`src/rtl/fetch_redirect_ctrl.sv`:
```
// fetch_redirect_ctrl
//   Owns the fetch PC and selects the next fetch address each cycle from
//   sequential PC+4, the branch predictor target, or a corrected target coming
//   back from ID-stage branch resolution. On a mispredict it redirects fetch,
//   pulses Flush, and inserts one bubble. It also returns training updates to
//   the predictor and keeps saturating branch / mispredict counters.
//
// Ports
//   CLK, RESET                    clock, asynchronous active-low reset
//   STALL                         IF stage cannot take a new PC this cycle
//   Pred_Valid/Taken/Target       predictor output for the current Fetch_PC
//   Resolve_*                     ID-stage resolution of a branch or jump
//   Fetch_PC, Fetch_Valid         address to fetch and real-fetch qualifier
//   Flush                         kill IF instructions younger than delay slot
//   Update_Valid/PC/Taken/Target  predictor training strobe and payload
//   Branch_Count, Mispredict_Count saturating event counters
module fetch_redirect_ctrl #(
  parameter logic [31:0] RESET_VECTOR = 32'hBFC00000,
  parameter int          CNT_W        = 16
) (
  input  logic             CLK,
  input  logic             RESET,
  input  logic             STALL,
  input  logic             Pred_Valid,
  input  logic             Pred_Taken,
  input  logic [31:0]      Pred_Target,
  input  logic             Resolve_Valid,
  input  logic             Resolve_Taken,
  input  logic [31:0]      Resolve_Target,
  input  logic [31:0]      Resolve_PC_Plus4,
  input  logic             Resolve_PredTaken,
  input  logic [31:0]      Resolve_PredTarget,
  output logic [31:0]      Fetch_PC,
  output logic             Fetch_Valid,
  output logic             Flush,
  output logic             Update_Valid,
  output logic [31:0]      Update_PC,
  output logic             Update_Taken,
  output logic [31:0]      Update_Target,
  output logic [CNT_W-1:0] Branch_Count,
  output logic [CNT_W-1:0] Mispredict_Count
);

  typedef enum logic [1:0] {BOOT, RUN, RECOVER} state_t;

  state_t      state, state_nxt;
  logic [31:0] pc_nxt;
  logic [31:0] corrected_pc;
  logic        flush_nxt;
  logic        mp;
  logic        active;

  // Fetch addresses are word aligned; any loaded target drops its low bits.
  function automatic logic [31:0] align_addr(input logic [31:0] a);
    return {a[31:2], 2'b00};
  endfunction

  // Counters stick at all-ones instead of wrapping.
  function automatic logic [CNT_W-1:0] sat_inc(input logic [CNT_W-1:0] c);
    return (&c) ? c : c + CNT_W'(1);
  endfunction

  // Resolution is ignored entirely while booting.
  assign active = (state != BOOT);

  // Wrong direction, or right "taken" direction but wrong target.
  assign mp = Resolve_Valid &
              ((Resolve_Taken != Resolve_PredTaken) |
               (Resolve_Taken & Resolve_PredTaken &
                (Resolve_Target != Resolve_PredTarget)));

  // Not-taken resumes after the delay slot, which is always kept.
  assign corrected_pc = align_addr(Resolve_Taken ? Resolve_Target
                                                 : Resolve_PC_Plus4 + 32'd4);

  assign Fetch_Valid = (state == RUN);

  always_comb begin
    state_nxt = state;
    pc_nxt    = Fetch_PC;
    flush_nxt = 1'b0;
    case (state)
      BOOT: state_nxt = RUN;
      default: begin
        if (mp) begin
          // A redirect overrides STALL and restarts RECOVER if already there.
          pc_nxt    = corrected_pc;
          flush_nxt = 1'b1;
          state_nxt = RECOVER;
        end else if (!STALL) begin
          if (state == RECOVER) begin
            state_nxt = RUN;
          end else if (Pred_Valid && Pred_Taken) begin
            pc_nxt = align_addr(Pred_Target);
          end else begin
            pc_nxt = Fetch_PC + 32'd4;
          end
        end
      end
    endcase
  end

  always_ff @(posedge CLK or negedge RESET) begin
    if (!RESET) begin
      state            <= BOOT;
      Fetch_PC         <= RESET_VECTOR;
      Flush            <= 1'b0;
      Update_Valid     <= 1'b0;
      Update_PC        <= '0;
      Update_Taken     <= 1'b0;
      Update_Target    <= '0;
      Branch_Count     <= '0;
      Mispredict_Count <= '0;
    end else begin
      state        <= state_nxt;
      Fetch_PC     <= pc_nxt;
      Flush        <= flush_nxt;
      Update_Valid <= Resolve_Valid & active;
      if (Resolve_Valid && active) begin
        Update_PC     <= Resolve_PC_Plus4 - 32'd4;
        Update_Taken  <= Resolve_Taken;
        Update_Target <= Resolve_Target;
        Branch_Count  <= sat_inc(Branch_Count);
        if (mp) begin
          Mispredict_Count <= sat_inc(Mispredict_Count);
        end
      end
    end
  end

endmodule

```
`config.mk`:
```
export PLATFORM = ihp-sg13g2
export DESIGN_NAME = fetch_redirect_ctrl
export DESIGN_NICKNAME = d
export VERILOG_FILES = /design/src/rtl/fetch_redirect_ctrl.sv
export SDC_FILE = /design/constraint.sdc
export NUM_CORES = 1
export LEC_CHECK = 0
export BUFFER_PORTS_ARGS = -buffer_cell sg13g2_buf_2
export CAP_MARGIN = 0
export CORE_ASPECT_RATIO = 2
export CORE_UTILIZATION = 47
export CTS_CLUSTER_DIAMETER = 30
export CTS_CLUSTER_SIZE = 7
export DETAILED_ROUTE_END_ITERATION = 16
export PLACE_DENSITY = 0.83
export SLEW_MARGIN = 10
export SYNTH_ARGS = -nofsm -noshare
export SYNTH_HDL_FRONTEND = slang
export SYNTH_SLANG_ARGS = --single-unit
```
`constraint.sdc`:
```
create_clock -name CLK -period 2.7 [get_ports CLK]
set_clock_uncertainty 0.15 [all_clocks]
set_input_delay 0.405 -clock CLK [delete_from_list [all_inputs] [get_ports CLK]]
set_output_delay 0.405 -clock CLK [all_outputs]
set_load 0.005 [all_outputs]
```
`ihp-sg13g2_excerpts/config.mk`:
```
# Excerpt of ihp-sg13g2/config.mk
# The design's config.mk overrides what is set with ?=.
export DONT_USE_CELLS += \
sg13g2_lgcp_1 \
sg13g2_sighold \
sg13g2_slgcp_1 \
sg13g2_dfrbp_2
export CORE_MARGIN ?= 17.5
export PLACE_DENSITY ?= 0.65
export MIN_ROUTING_LAYER    ?= Metal2
export MAX_ROUTING_LAYER    ?= Metal5
```
`ihp-sg13g2_excerpts/tech.lef`:
```
# Excerpt of ihp-sg13g2/lef/sg13g2_tech.lef
LAYER Metal2
  TYPE ROUTING ;
  DIRECTION VERTICAL ;
  PITCH 0.48 ;
  WIDTH 0.20 ;
END Metal2
LAYER Metal3
  TYPE ROUTING ;
  DIRECTION HORIZONTAL ;
  PITCH 0.42 ;
  WIDTH 0.20 ;
END Metal3
LAYER Metal4
  TYPE ROUTING ;
  DIRECTION VERTICAL ;
  PITCH 0.48 ;
  WIDTH 0.20 ;
END Metal4
LAYER Metal5
  TYPE ROUTING ;
  DIRECTION HORIZONTAL ;
  PITCH 0.42 ;
  WIDTH 0.20 ;
END Metal5
# Excerpt of ihp-sg13g2/lef/sg13g2_stdcell.lef
SITE CoreSite
  CLASS CORE ;
  SIZE 0.48 BY 3.78 ;
END CoreSite
```
`ihp-sg13g2_excerpts/setRC.tcl`:
```
# Excerpt of ihp-sg13g2/setRC.tcl
# Resistance in kohm and capacitance in pF, per um of wire. Final timing uses extracted values instead.
set_layer_rc -layer Metal2 -resistance 2.53519E-03 -capacitance 1.69121E-04
set_layer_rc -layer Metal3 -resistance 1.54329E-03 -capacitance 1.82832E-04
set_layer_rc -layer Metal4 -resistance 6.31424E-04 -capacitance 1.66454E-04
set_layer_rc -layer Metal5 -resistance 6.84051E-04 -capacitance 8.57431E-05
set_wire_rc -signal -resistance 2.07259E-03 -capacitance 1.73072E-04
set_wire_rc -clock -resistance 2.48603E-03 -capacitance 1.44812E-04
```
`ihp-sg13g2_excerpts/cells.lib`:
```
/* Excerpt of the cell library that the flow read, with its values unchanged. Cells: for some kinds
   of gate, the type with the most total area after synthesis (run 1). It also covers part of the
   worst setup path after layout (run 1). Some of that path's arcs have their delay table, in full.
   The other tables are samples, cut to their first index points. Everything else is left out. */
/* ihp-sg13g2/lib/sg13g2_stdcell_typ_1p20V_25C.lib */
library (sg13g2_stdcell_typ_1p20V_25C) {
  delay_model : table_lookup;
  capacitive_load_unit (1,pf);
  leakage_power_unit : "1pW";
  time_unit : "1ns";
  voltage_unit : "1V";
  nom_temperature : 25;
  nom_voltage : 1.2;
  operating_conditions (sg13g2_stdcell_typ_1p20V_25C) {
    process : 1;
    temperature : 25;
    voltage : 1.2;
  }
  lu_table_template (TIMING_DELAY_7x7ds1) {
    variable_1 : input_net_transition;
    variable_2 : total_output_net_capacitance;
  }
  power_lut_template (passive_POWER_7x1ds1) {
    variable_1 : input_transition_time;
  }
  cell (sg13g2_dfrbpq_1) {
    area : 48.9888;
    cell_leakage_power : 510.516;
    pin (Q) {
      direction : "output";
      function : "IQ";
    }
    pin (CLK) {
      direction : "input";
      capacitance : 0.00276968;
      internal_power () {
        rise_power (passive_POWER_7x1ds1) {
          index_1 ("0.0186, 0.0966, 0.174");
          values ( \
            "0.0110468, 0.0106605, 0.0106869" \
          );
        }
      }
    }
    pin (D) {
      direction : "input";
      capacitance : 0.00141962;
    }
    pin (RESET_B) {
      direction : "input";
      capacitance : 0.00508666;
    }
    ff (IQ,IQN) {
      clear : "RESET_B'";
      clocked_on : "CLK";
      next_state : "D";
    }
  }
  cell (sg13g2_inv_1) {
    area : 5.4432;
    pin (Y) {
      direction : "output";
      function : "!(A)";
      timing () {
        related_pin : "A";
        timing_sense : negative_unate;
        timing_type : combinational;
        cell_fall (TIMING_DELAY_7x7ds1) {
          index_1 ("0.0186, 0.0966, 0.174, 0.3294, 0.6408, 1.263, 2.5074");
          index_2 ("0.001, 0.0234, 0.039, 0.0648, 0.108, 0.18, 0.3");
          values ( \
            "0.0198838, 0.0721482, 0.106608, 0.163526, 0.258838, 0.417664, 0.68239", \
            "0.0396842, 0.11785, 0.155482, 0.21366, 0.309006, 0.467732, 0.732414", \
            "0.0504068, 0.151895, 0.196172, 0.259858, 0.357974, 0.517016, 0.781368", \
            "0.0639681, 0.20284, 0.259958, 0.33725, 0.447722, 0.613551, 0.87889", \
            "0.0825663, 0.278092, 0.355484, 0.457674, 0.59548, 0.788178, 1.07181", \
            "0.10692, 0.382434, 0.493138, 0.633677, 0.820791, 1.06594, 1.40599", \
            "0.138582, 0.518518, 0.678865, 0.883179, 1.1421, 1.4823, 1.92415" \
          );
        }
      }
    }
    pin (A) {
      direction : "input";
      capacitance : 0.00286745;
    }
  }
  cell (sg13g2_mux2_1) {
    area : 18.144;
    cell_leakage_power : 246.339;
    pin (X) {
      direction : "output";
      function : "(!S*A0)+(S*A1)";
    }
    pin (A0) {
      direction : "input";
      capacitance : 0.00278055;
    }
    pin (A1) {
      direction : "input";
      capacitance : 0.00288461;
    }
    pin (S) {
      direction : "input";
      capacitance : 0.00505031;
    }
  }
  cell (sg13g2_nand2_1) {
    area : 7.2576;
    pin (Y) {
      direction : "output";
      function : "!(A*B)";
      timing () {
        related_pin : "B";
        timing_sense : negative_unate;
        timing_type : combinational;
        cell_fall (TIMING_DELAY_7x7ds1) {
          index_1 ("0.0186, 0.0966, 0.174, 0.3294, 0.6408, 1.263, 2.5074");
          index_2 ("0.001, 0.0234, 0.039, 0.0648, 0.108, 0.18, 0.3");
          values ( \
            "0.0350609, 0.128175, 0.191859, 0.297118, 0.473446, 0.766725, 1.25585", \
            "0.0596944, 0.16506, 0.229528, 0.335047, 0.5114, 0.805367, 1.2942", \
            "0.0739712, 0.196359, 0.264002, 0.370969, 0.547623, 0.84148, 1.33094", \
            "0.0923331, 0.247586, 0.323694, 0.43819, 0.618674, 0.913244, 1.40263", \
            "0.116725, 0.327295, 0.421046, 0.55329, 0.750662, 1.05624, 1.54838", \
            "0.151386, 0.445147, 0.56843, 0.735453, 0.970356, 1.31214, 1.83084", \
            "0.202186, 0.606791, 0.781096, 1.00635, 1.30755, 1.72415, 2.31785" \
          );
        }
      }
    }
    pin (A) {
      direction : "input";
      capacitance : 0.00288593;
    }
    pin (B) {
      direction : "input";
      capacitance : 0.00297812;
    }
  }
  cell (sg13g2_o21ai_1) {
    area : 9.072;
    cell_leakage_power : 126.64;
    pin (Y) {
      direction : "output";
      function : "!((A1+A2)*B1)";
    }
    pin (A1) {
      direction : "input";
      capacitance : 0.00337155;
    }
    pin (A2) {
      direction : "input";
      capacitance : 0.0033406;
    }
    pin (B1) {
      direction : "input";
      capacitance : 0.00320963;
    }
  }
  cell (sg13g2_xnor2_1) {
    area : 14.5152;
    cell_leakage_power : 194.767;
    pin (Y) {
      direction : "output";
      function : "!(A^B)";
    }
    pin (A) {
      direction : "input";
      capacitance : 0.00562179;
    }
    pin (B) {
      direction : "input";
      capacitance : 0.00508831;
    }
  }
}
```
Cells and area after synthesis (run 1), for the excerpt's cell types
instances and area
  library cell                   number  area (um^2)
  dfrbpq_1                       131     6417.5
  mux2_1                         82      1487.8
  xnor2_1                        89      1291.9
  o21ai_1                        83      753.0
  nand2_1                        98      711.2
  inv_1                          39      212.3
  types not in the excerpt (26)  394     3933.2
  total                          916     14806.9

Slew, load and delay along the final worst setup path (run 1)
Extracted parasitics: loads include the wires, and delays are computed at the effective capacitance, not at the whole load.

start of the path
  path kind = reg2reg
  clock arrival at the launching flip-flop = 0.3677 ns

arc by arc
  library cell  timing arc  edges         wire delay to the input (ns)  slew at the input (ns)  load (pF)  arc delay (ns)  arrival at the output (ns)
  dfrbpq_1      CLK -> Q    rise -> rise  0.0000                        0.0236                  0.0192     0.2115          0.5792
  inv_1         A -> Y      rise -> fall  0.0002                        0.0854                  0.0178     0.0927          0.6720
  nand2_1       A -> Y      fall -> rise  0.0001                        0.0746                  0.0197     0.1042          0.7763
  nand2_1       B -> Y      rise -> fall  0.0002                        0.0964                  0.0481     0.2656          1.0421
  inv_1         A -> Y      fall -> rise  0.0020                        0.2763                  0.0264     0.2063          1.2504
  o21ai_1       B1 -> Y     rise -> fall  0.0002                        0.1604                  0.0303     0.2227          1.4733
  or4_1         D -> X      fall -> fall  0.0004                        0.1952                  0.0287     0.2974          1.7711
  nor4_1        D -> Y      fall -> rise  0.0002                        0.1205                  0.0111     0.2243          1.9956
  xor2_1        B -> X      rise -> rise  0.0002                        0.2459                  0.0024     0.1499          2.1458

at the end point
  arrival time = 2.1458 ns
  required time = 2.7941 ns
  setup slack = 0.6483 ns

==> impl_metrics.py, run 1 <==
metrics = {
    "cts": {
        "numCtsBuffers": 49,
        "clk_pin_slew_ps": 20,
        "clock-root-buffer": "buf_8",
        "worstSkewPairLatency_ps": 370,
        "cts_tree": "done",
        "cts_setup_buffers": 0,
        "clockBufferDepth": 3,
        "holdBufCountCts": 0,
        "h-tree-depth": 5,
        "post_cts_resize_count": 0,
        "cts_sinks": 131,
    },
    "timing": {
        "fin_ws_ps": 648.3,
        "maxSlewViolCount": 0,
        "rsz0062_at_grt": "no",
        "holdWs_ps": 82.68,
        "relSlewSlack_pct": 82.63,
        "hold_viol_final": 0,
        "tns_ps": 0,
        "fin_crit_ps": 2052,
        "drv_fanout": 1,
        "fin_crit_sh_pct": 75.99,
        "clock.fmax_ghz": 0.4874,
        "worst_pin_slew_ps": 435.6,
        "finalSetupViolations": 0,
    },
    "synthesis": {
        "yosysMostFrequentCell": "dfrbpq_1",
        "synthFlopType": "dfrbpq_1",
        "yosys_warnings": 1,
        "ys_types": 32,
        "yosysTopAreaCell": "dfrbpq_1",
        "synth_top_cell_area_share_pct": 43.34,
        "synth_common_cells": "dfrbpq_1, nand2_1, xnor2_1",
        "avgSynthCellArea_um2": 16.17,
        "synth_area_leaders": "dfrbpq_1, mux2_1, xnor2_1",
        "synth.yosys.seq_area_share_pct": 43.34,
        "synth_area_mm2": 0.01481,
        "ys_ff_latch": 131,
        "syn-instance-count": 916,
    },
    "pwr": {
        "powerDensity_mw_per_mm2": 424.3,
        "leakagePower_uw": 0.9104,
        "vdd_drop_max_mv": 11.31,
    },
    "layout": {
        "syn_to_final_growth_pct": 26.19,
        "fill_cells": 1609,
        "final_layout_size_suffix_gt1_share_pct": 25.93,
        "n_antenna_cell": 0,
        "final_net_count": 1369,
    },
    "floorplanning": {
        "die_w_um": 160.5,
        "initial_core_util_pct": 47.56,
        "die_h_um": 286.0,
        "ioPinCount": 268,
        "row_count": 66,
        "coreArea_mm2": 0.03114,
        "dieArea_mm2": 0.04591,
        "n_tap_cell": 0,
    },
    "min_path": {
        "hp-class": "input pin to flip-flop",
    },
    "job": {
        "maxCapViolations": 0,
    },
    "drt": {
        "avgRoutedWirePerCell_um": 33.27,
        "first_pass_iters": 5,
        "vias": 7925,
        "wl_metal2_um": 22000,
        "drtAntennaViolNets": 0,
        "metal3_length_um": 16960,
        "route.detailed.drc": 0,
        "via_per_inst": 6.422,
        "wl_metal4_um": 2092,
        "drt_iter0_drc": 609,
        "drt-total-wl_um": 41050,
    },
    "setup_path": {
        "crit_path_start_kind": "flip-flop",
        "crit_type": "flip-flop to flip-flop",
        "worst_path_largest_cell_delay_ps": 300,
        "endpoint_kind": "flip-flop",
        "arrival_ps": 2150,
        "crit_required_ps": 2790,
        "cp.buffers_inverters": 2,
        "path_cells": "inv_1 > nand2_1 > nand2_1 > inv_1 > o21ai_1 > or4_1 > nor4_1 > xor2_1",
        "crit_family": "simple AND/OR/NAND/NOR gates",
        "crit_fanout": 6,
        "slowest_stage": "or4_1",
    },
    "global_route": {
        "grt_usage_pct": 11.84,
        "grt_pass1_wl_um": 59600,
        "overflow": 0,
        "antenna_found_initial": 0,
        "grt_pass1_vias": 7755,
        "grt_max_degree": 17,
    },
    "placed_design": {
        "port_buffers": 263,
        "dpl.hpwl_um": 33110,
        "place_ws_ps": 330.5,
        "place.gp.congestion": 0.5805,
    },
    "status": {
        "outcome": "complete, but fails checks",
        "violations": "fanout limit",
    },
}
==> path summary, 6_finish.rpt <==
| path | to | slack [ps] | start | depth (start not counted) |
|---|---|---|---|---|
| setup / recovery | Branch_Count[12]$_DFFE_PN0P_ | 650 | state[0]$_DFFE_PN0P_ | 8 |
| hold / removal | Update_PC[0]$_DFFE_PN0P_ | 80 | Resolve_PC_Plus4[0] | 2 |
| setup reg to reg | Branch_Count[12]$_DFFE_PN0P_ | 650 | state[0]$_DFFE_PN0P_ | 8 |
| hold reg to reg | Fetch_PC[25]$_DFFE_PN1P_ | 130 | Fetch_PC[25]$_DFFE_PN1P_ | 2 |
| max in group asynchronous | Update_Target[23]$_DFFE_PN0P_ | 1520 | RESET | 4 |
| min in group asynchronous | Update_PC[11]$_DFFE_PN0P_ | 280 | RESET | 2 |
==> worst register-to-register path: stages, from the launching register on <==
cell	delay [ps]
dfrbpq_1	210
inv_1	90
nand2_1	100
nand2_1	270
inv_1	210
o21ai_1	220
or4_1	300
nor4_1	220
xor2_1	150
==> report_power, final <==
part | internal (uW) | switching [uW]
sequential | 3400 | 363
combinational | 855 | 805
clock | 1760 | 749
==> through the flow <==
step,instances,area (um2),utilization (%),power (uW)
final,1234,18680,60.01,7929
after global routing,1234,18680,60.01,8235
after CTS,1234,18680,60.01,7933
after detailed placement,1182,17160,55.13,5413
after global placement,1182,17160,55.13,5331
after floorplan,917,14810,-,4540
==> per-layer routing <==
layer / global-route usage (%) / vias to the layer above / part of all wire (%)
Metal3: 16.66 / 322 / 41
Metal1: - / 3890 / -
Metal4: 0.4451 / 4 / 5.1
Metal2: 32.18 / 3709 / 54
Metal5: 0 / - / 0.012
==> cells in the final DEF (no fill, tap or decap), drive strengths merged, types with 25 or more instances in the layout <==
cell type,Yosys,final
nor3,28,28
xnor2,89,89
o21ai,83,83
nand4,36,36
nor4,25,25
nand3,32,32
nand2,98,98
dfrbpq,131,131
inv,39,42
buf,85,399
xor2,37,37
mux2,82,82
nor2,54,54
==> final cells by class <==
cell class	count	area, um2	area share (%)
Inverter	39	212.3	1.136
Tie cell	2	14.52	0.07768
Timing Repair Buffer	350	3030	16.22
Clock buffer	49	1504	8.050
Sequential cell	131	6418	34.35
Clock inverter	3	16.33	0.08740
Multi-Input combinational cell	660	7490	40.09
==> registers in the layout, summed over array words and instances (netlist names) <==
| name | cells |
|---|---|
| Update_PC | 32 |
| Update_Valid | 1 |
| Update_Target | 32 |
| Mispredict_Count | 16 |
| Branch_Count | 16 |
| Fetch_PC | 30 |
| Update_Taken | 1 |
| Flush | 1 |
| state | 2 |
==> cell families after synthesis <==
logic type | Yosys count | share of synthesized area, %
compound gates | 127 | 8.415
simple gates | 325 | 19.77
flops | 131 | 43.34
xor+xnor | 126 | 12.35
other cells | 1 | 0.04902
buf+inv | 124 | 6.029
mux | 82 | 10.05
(Power assumes the default switching activity.)
==> run 2, diff against run 1 <==
--- a/config.mk
+++ b/config.mk
@@ -5,6 +5,7 @@
 export SDC_FILE = /design/constraint.sdc
 export NUM_CORES = 1
 export LEC_CHECK = 0
+export ABC_AREA = 1
 export BUFFER_PORTS_ARGS = -buffer_cell sg13g2_buf_2
 export CAP_MARGIN = 0
 export CORE_ASPECT_RATIO = 2
@@ -12,7 +13,7 @@
 export CTS_CLUSTER_DIAMETER = 30
 export CTS_CLUSTER_SIZE = 7
 export DETAILED_ROUTE_END_ITERATION = 16
-export PLACE_DENSITY = 0.83
+export PLACE_DENSITY = 0.86
 export SLEW_MARGIN = 10
 export SYNTH_ARGS = -nofsm -noshare
 export SYNTH_HDL_FRONTEND = slang
==> constraint.sdc (replaced) <==
create_clock -name CLK -period 1.75 [get_ports CLK]
set_clock_uncertainty 0.15 [all_clocks]
set_input_delay 0.2625 -clock CLK [delete_from_list [all_inputs] [get_ports CLK]]
set_output_delay 0.2625 -clock CLK [all_outputs]
set_load 0.005 [all_outputs]
==> impl_metrics.py, run 2 <==
metrics = {
    "placed_design": {
        "port_buffers": 263,
        "dpl.hpwl_um": 35710,
        "place_area_mm2": 0.01859,
        "place.gp.congestion": 0.5580,
        "place_ws_ps": -1019,
    },
    "floorplanning": {
        "initial_core_util_pct": 47.64,
        "n_tap_cell": 0,
        "die_h_um": 279.0,
        "die_w_um": 157.0,
        "coreArea_mm2": 0.02938,
        "row_count": 64,
        "ioPinCount": 268,
        "dieArea_mm2": 0.04382,
    },
    "timing": {
        "rsz0062_at_grt": "yes",
        "fin_ws_ps": -1043,
        "clock.fmax_ghz": 0.3580,
        "drv_fanout": 1,
        "fin_crit_sh_pct": 159.6,
        "worst_pin_slew_ps": 313.6,
        "relSlewSlack_pct": 87.49,
        "maxSlewViolCount": 0,
        "holdWs_ps": 19.98,
        "hold_viol_final": 0,
        "fin_crit_ps": 2793,
        "finalSetupViolations": 74,
    },
    "layout": {
        "top_regs": "Update_PC x32, Update_Target x32, Fetch_PC x30",
        "layout_commonest_cell": "buf_1",
        "syn_to_final_growth_pct": 58.36,
        "fin_area_mm2": 0.02216,
        "layout_common_cells": "buf_1, buf_2, dfrbpq_1",
        "final_net_count": 1833,
        "n_antenna_cell": 0,
        "final_layout_size_suffix_gt1_share_pct": 33.18,
    },
    "synthesis": {
        "yosysTopAreaCell": "dfrbpq_1",
        "synth_area_mm2": 0.01400,
        "synth_common_cells": "inv_1, dfrbpq_1, a21oi_1, nor2_1, nand2_1",
        "ys_types": 30,
        "syn-instance-count": 993,
        "synthFlopType": "dfrbpq_1",
        "ys_ff_latch": 131,
        "yosysMostFrequentCell": "inv_1",
        "synth_area_leaders": "dfrbpq_1, a21oi_1, nor2_1",
        "avgSynthCellArea_um2": 14.09,
        "synth_top_cell_area_share_pct": 45.85,
        "yosys_warnings": 1,
        "synth.yosys.seq_area_share_pct": 45.85,
    },
    "setup_path": {
        "reg2reg_depth": 20,
        "path_cells": "nand2_2 > nor3_2 > nand4_1 > buf_2 > nor3_2 > nand4_1 > buf_2 > nor3_2 > nand4_1 > nor3_2 > nand3_1 > nor3_2 > nand3_1 > buf_2 > nor3_2 > buf_2 > nor2_2 > o21ai_1 > nand2b_1 > a21oi_2",
        "crit_path_start_kind": "flip-flop",
        "cpMostUsedCell": "nor3_2",
        "cp.buffers_inverters": 4,
        "worst_path_largest_cell_delay_ps": 190,
        "cp.depth": 20,
        "slowest_stage": "dfrbpq_2",
        "crit_fanout": 4,
        "endpoint_kind": "flip-flop",
        "crit_required_ps": 1850,
        "arrival_ps": 2890,
        "crit_family": "simple AND/OR/NAND/NOR gates",
        "crit_type": "flip-flop to flip-flop",
    },
    "min_path": {
        "hp-class": "input pin to async pin",
    },
    "pwr": {
        "leakagePower_uw": 0.6707,
        "vdd_drop_max_mv": 9.333,
        "power_uw": 11820,
        "powerDensity_mw_per_mm2": 533.1,
    },
    "global_route": {
        "antenna_found_initial": 0,
        "overflow": 0,
        "grt_pass1_vias": 10190,
        "grt_max_degree": 17,
        "grt_usage_pct": 16.05,
        "grt_pass1_wl_um": 77210,
    },
    "job": {
        "maxCapViolations": 0,
    },
    "drt": {
        "via_per_inst": 6.296,
        "first_pass_iters": 5,
        "vias": 10700,
        "drtAntennaViolNets": 0,
        "drt-total-wl_um": 54170,
        "drt_iter0_drc": 1138,
        "avgRoutedWirePerCell_um": 31.86,
        "route.detailed.drc": 0,
    },
    "cts": {
        "h-tree-depth": 5,
        "clk_pin_slew_ps": 30,
        "cts_sinks": 131,
        "numCtsBuffers": 49,
        "clockBufferDepth": 3,
        "cts_tree": "done",
        "worstSkewPairLatency_ps": 380,
        "clock-root-buffer": "buf_8",
    },
    "status": {
        "outcome": "complete, but fails checks",
        "violations": "fanout limit, setup timing",
    },
}
-- run 2: cell types whose count changed in the layout (fill, tap and decap cells not counted), sizes merged, moves of 14 or more --
| cell | delta |
|---|---|
| nor2 | +73 |
| dlygate4sd3 | +18 |
| xnor2 | -44 |
| a21o | +16 |
| a21oi | +102 |
| nand3 | +18 |
| buf | +330 |
| xor2 | -22 |
| nor4 | -18 |
| inv | +106 |
| mux2 | -74 |
| nand2 | +22 |
| nor3 | -14 |
| nand4 | -24 |
-- run 2: final timing paths --
path,startpoint,to,slack [ps]
max,Fetch_PC[2]$_DFFE_PN0P_,Fetch_PC[30]$_DFFE_PN0P_,-1040
min,RESET,Branch_Count[6]$_DFFE_PN0P_,20
max reg2reg,Fetch_PC[2]$_DFFE_PN0P_,Fetch_PC[30]$_DFFE_PN0P_,-1040
min reg2reg,Mispredict_Count[13]$_DFFE_PN0P_,Mispredict_Count[13]$_DFFE_PN0P_,140
max in group asynchronous,RESET,Update_PC[28]$_DFFE_PN0P_,910
min in group CLK,Resolve_Target[1],Update_Target[1]$_DFFE_PN0P_,20
-- run 2: worst reg2reg max path, stage delays in order (launching register included) --
cell      delay, ps
dfrbpq_2        190
nand2_2          70
nor3_2          120
nand4_1         160
buf_2           120
nor3_2          130
nand4_1         120
buf_2           120
nor3_2           80
nand4_1         190
nor3_2          150
nand3_1         150
nor3_2          140
nand3_1         120
buf_2           110
nor3_2          140
buf_2           120
nor2_2           30
o21ai_1          90
nand2b_1        100
a21oi_2          70
-- run 2: kinds of logic (layout without fill, tap and decap cells) --
logic type | after synthesis | after routing | share of synthesized area [%]
buffers and inverters | 189 | 895 | 8.660
muxes | 8 | 8 | 1.037
DFF | 131 | 131 | 45.85
other | 1 | 2 | 0.05186
xor gates and xnor gates | 60 | 60 | 6.223
and+or+nand+nor | 360 | 360 | 21.59
AOI/OAI and AO/OA | 244 | 244 | 16.59
-- run 2: repair_timing --
| item | 4_1_cts | 5_1_grt |
|---|---|---|
| hold endpoints to repair | 19 | 0 |
| endpoints found under the setup margin | 69 | 80 |
| pin swaps | 50 | 86 |
| hold buffers | 18 | 0 |
| resized for setup | 72 | 101 |
| setup buffers | 220 | 50 |
| cloned | 0 | 0 |
-- run 2: stage by stage --
stage	setup TNS [ps]	utilization (%)	std cells
floorplan	-15240	-	994
global placement	-28510	63.27	1507
detailed placement	-34090	63.27	1507
CTS	-23390	75.40	1774
global route	-37640	75.44	1700
finish	-28520	75.44	1700
-- run 2: layout make-up --
type	count	area, um2
clock buffer	51	1519
clock inverter	3	16.33
fill	1184	7214
inverter	145	901.8
multi-input combinational	672	6811
sequential	131	6432
tie	2	14.52
timing repair buffer	696	6470
-- run 2: where the power goes --
group / total, uW / switching, uW / internal (uW)
Combinational: 2690 / 1440 / 1250
Clock: 3980 / 1260 / 2730
Sequential: 5140 / 296 / 4840
Total: 11800 / 2990 / 8820
-- run 2: layer usage --
layer	wire (um)	track usage, %
Metal2	26180	41.76
Metal3	20140	20.64
Metal4	7721	4.226
Metal5	122	0.07438
==> run 3, diff against run 2 <==
--- a/config.mk
+++ b/config.mk
@@ -9,11 +9,11 @@
 export BUFFER_PORTS_ARGS = -buffer_cell sg13g2_buf_2
 export CAP_MARGIN = 0
 export CORE_ASPECT_RATIO = 2
-export CORE_UTILIZATION = 47
+export CORE_UTILIZATION = 45
 export CTS_CLUSTER_DIAMETER = 30
 export CTS_CLUSTER_SIZE = 7
 export DETAILED_ROUTE_END_ITERATION = 16
-export PLACE_DENSITY = 0.86
+export PLACE_DENSITY = 0.83
 export SLEW_MARGIN = 10
 export SYNTH_ARGS = -nofsm -noshare
 export SYNTH_HDL_FRONTEND = slang
==> impl_metrics.py, run 3 (synthesis results as in run 2) <==
metrics = {
    "setup_path": {
        "crit_path_start_kind": "input pin",
        "worst_path_largest_cell_delay_ps": 110,
        "slowest_stage": "xnor2_1",
        "cpMostUsedCell": "buf_1",
        "crit_required_ps": 1850,
        "crit_type": "input pin to flip-flop",
        "arrival_ps": 2790,
        "crit_fanout": 2,
        "endpoint_kind": "flip-flop",
    },
    "drt": {
        "drt_iter0_drc": 1111,
        "drt-total-wl_um": 55130,
        "first_pass_iters": 5,
        "via_per_inst": 6.037,
        "route.detailed.drc": 0,
        "avgRoutedWirePerCell_um": 30.16,
        "vias": 11040,
        "drtAntennaViolNets": 0,
    },
    "layout": {
        "syn_to_final_growth_pct": 64.04,
        "n_antenna_cell": 0,
        "final_layout_size_suffix_gt1_share_pct": 31.24,
        "layout_common_cells": "buf_1, buf_2, dfrbpq_1",
        "layout_commonest_cell": "buf_1",
        "top_regs": "Update_PC x32, Update_Target x32, Fetch_PC x30",
        "final_net_count": 1962,
        "fin_cells": 1828,
        "final_util_pct": 75.16,
    },
    "pwr": {
        "power_uw": 12130,
        "power.internal_uw": 9021,
        "power_frac_seq_pct": 42.5,
        "power_frac_comb_pct": 25.0,
        "leakagePower_uw": 0.6959,
        "powerDensity_mw_per_mm2": 528.4,
        "power_switching_uw": 3110,
        "p_clk_share_pct": 32.6,
        "swShare_pct": 25.63,
        "vdd_drop_max_mv": 8.516,
    },
    "global_route": {
        "grt_pass1_vias": 10420,
        "antenna_found_initial": 0,
        "grt.metal2_usage_pct": 40.97,
        "globalRoute.busiestLayer": "Metal2",
        "overflow": 0,
        "grt_pass1_wl_um": 78660,
        "grt_max_degree": 17,
        "grt_usage_pct": 15.69,
        "grt_util_metal4_pct": 4.307,
        "metal3_usage_pct": 20.52,
    },
    "floorplanning": {
        "die_h_um": 284.4,
        "n_tap_cell": 0,
        "coreArea_mm2": 0.03055,
        "dieArea_mm2": 0.04542,
        "ioPinCount": 268,
        "initial_core_util_pct": 45.82,
        "die_w_um": 159.7,
        "row_count": 65,
    },
    "timing": {
        "fin_crit_ps": 2691,
        "drv_fanout": 1,
        "tns_ps": -32740,
        "worst_pin_slew_ps": 353.9,
        "hold_viol_final": 0,
        "finalSetupViolations": 70,
        "maxSlewViolCount": 0,
        "clock.fmax_ghz": 0.3716,
        "relSlewSlack_pct": 85.89,
        "fin_crit_sh_pct": 153.8,
        "rsz0062_at_grt": "yes",
        "fin_ws_ps": -941.2,
    },
    "placed_design": {
        "place_ws_ps": -1020,
        "place_inst": 1509,
        "port_buffers": 263,
        "dpl.hpwl_um": 35450,
        "place.gp.congestion": 0.5929,
    },
    "job": {
        "maxCapViolations": 0,
    },
    "status": {
        "violations": "fanout limit, setup timing",
        "outcome": "complete, but fails checks",
    },
    "min_path": {
        "hp-class": "input pin to flip-flop",
    },
    "cts": {
        "clockBufferDepth": 3,
        "worstSkewPairLatency_ps": 380,
        "h-tree-depth": 5,
        "clock-root-buffer": "buf_8",
        "cts_sinks": 131,
        "numCtsBuffers": 49,
        "cts_tree": "done",
        "clk_pin_slew_ps": 30,
    },
}
-- run 3: changes by cell type in the layout (fill, tap and decap cells not counted), sizes merged --
cell / previous run / this run
dlygate4sd3: 18 / 16
buf: 729 / 859
-- run 3: stage by stage --
stage | hold WS, ps | instance area, um2
after floorplan | 121.4 | 14270
after global placement | 130.1 | 18620
after detailed placement | 137.7 | 18620
after CTS | 1.172 | 22600
after global routing | -4.610 | 22960
final | 13.19 | 22960
-- run 3: cell type report --
cell class	instances	area, um2
fill	1242	7586
timing repair buffer	825	7250
multi-input combinational	672	6824
sequential	131	6430
clock buffer	50	1511
inverter	145	912.6
clock inverter	3	16.33
tie	2	14.52
-- run 3: path summary, 6_finish.rpt --
kind,from,endpoint,slack (ps),depth (start not counted)
setup / recovery,Resolve_PC_Plus4[3],Update_PC[5]$_DFFE_PN0P_,-940,36
hold / removal,Pred_Target[22],Fetch_PC[22]$_DFFE_PN1P_,10,4
setup reg to reg,Fetch_PC[2]$_DFFE_PN0P_,Fetch_PC[29]$_DFFE_PN1P_,-770,18
hold reg to reg,Mispredict_Count[9]$_DFFE_PN0P_,Mispredict_Count[9]$_DFFE_PN0P_,150,1
max in group asynchronous,RESET,Update_Target[7]$_DFFE_PN0P_,840,3
min in group asynchronous,RESET,Mispredict_Count[4]$_DFFE_PN0P_,140,2
-- run 3: power groups by stage --
stage,sequential [uW],combinational [uW],clock [uW]
6_report,5150,3030,3950
5_1_grt,5190,3300,4080
4_1_cts,5100,2630,3890
3_5_place_dp,5120,2240,0
3_3_place_gp,5090,2150,0
2_1_floorplan,5110,928,0
-- run 3: worst max-delay path: cells and delay by family --
kind	cells	cell delay, ps
XOR/XNOR	1	110
AO/OA/AOI/OAI	1	80
buffers and inverters	32	2210
AND/OR/NAND/NOR	2	150
-- run 3: timing repair --
| action | 4_1_cts | 5_1_grt |
|---|---|---|
| resized for setup | 63 | 101 |
| hold buffers | 16 | 0 |
| setup buffers | 261 | 174 |
| pin swaps | 45 | 82 |
| endpoints found under the hold margin | 17 | 0 |
| endpoints found under the setup margin | 70 | 82 |
-- run 3: layer usage --
metal   vias up  wire length [um]
Metal1     4998                 -
Metal2     5207             26830
Metal3      821             20930
Metal4       10              7344
Metal5        -                31
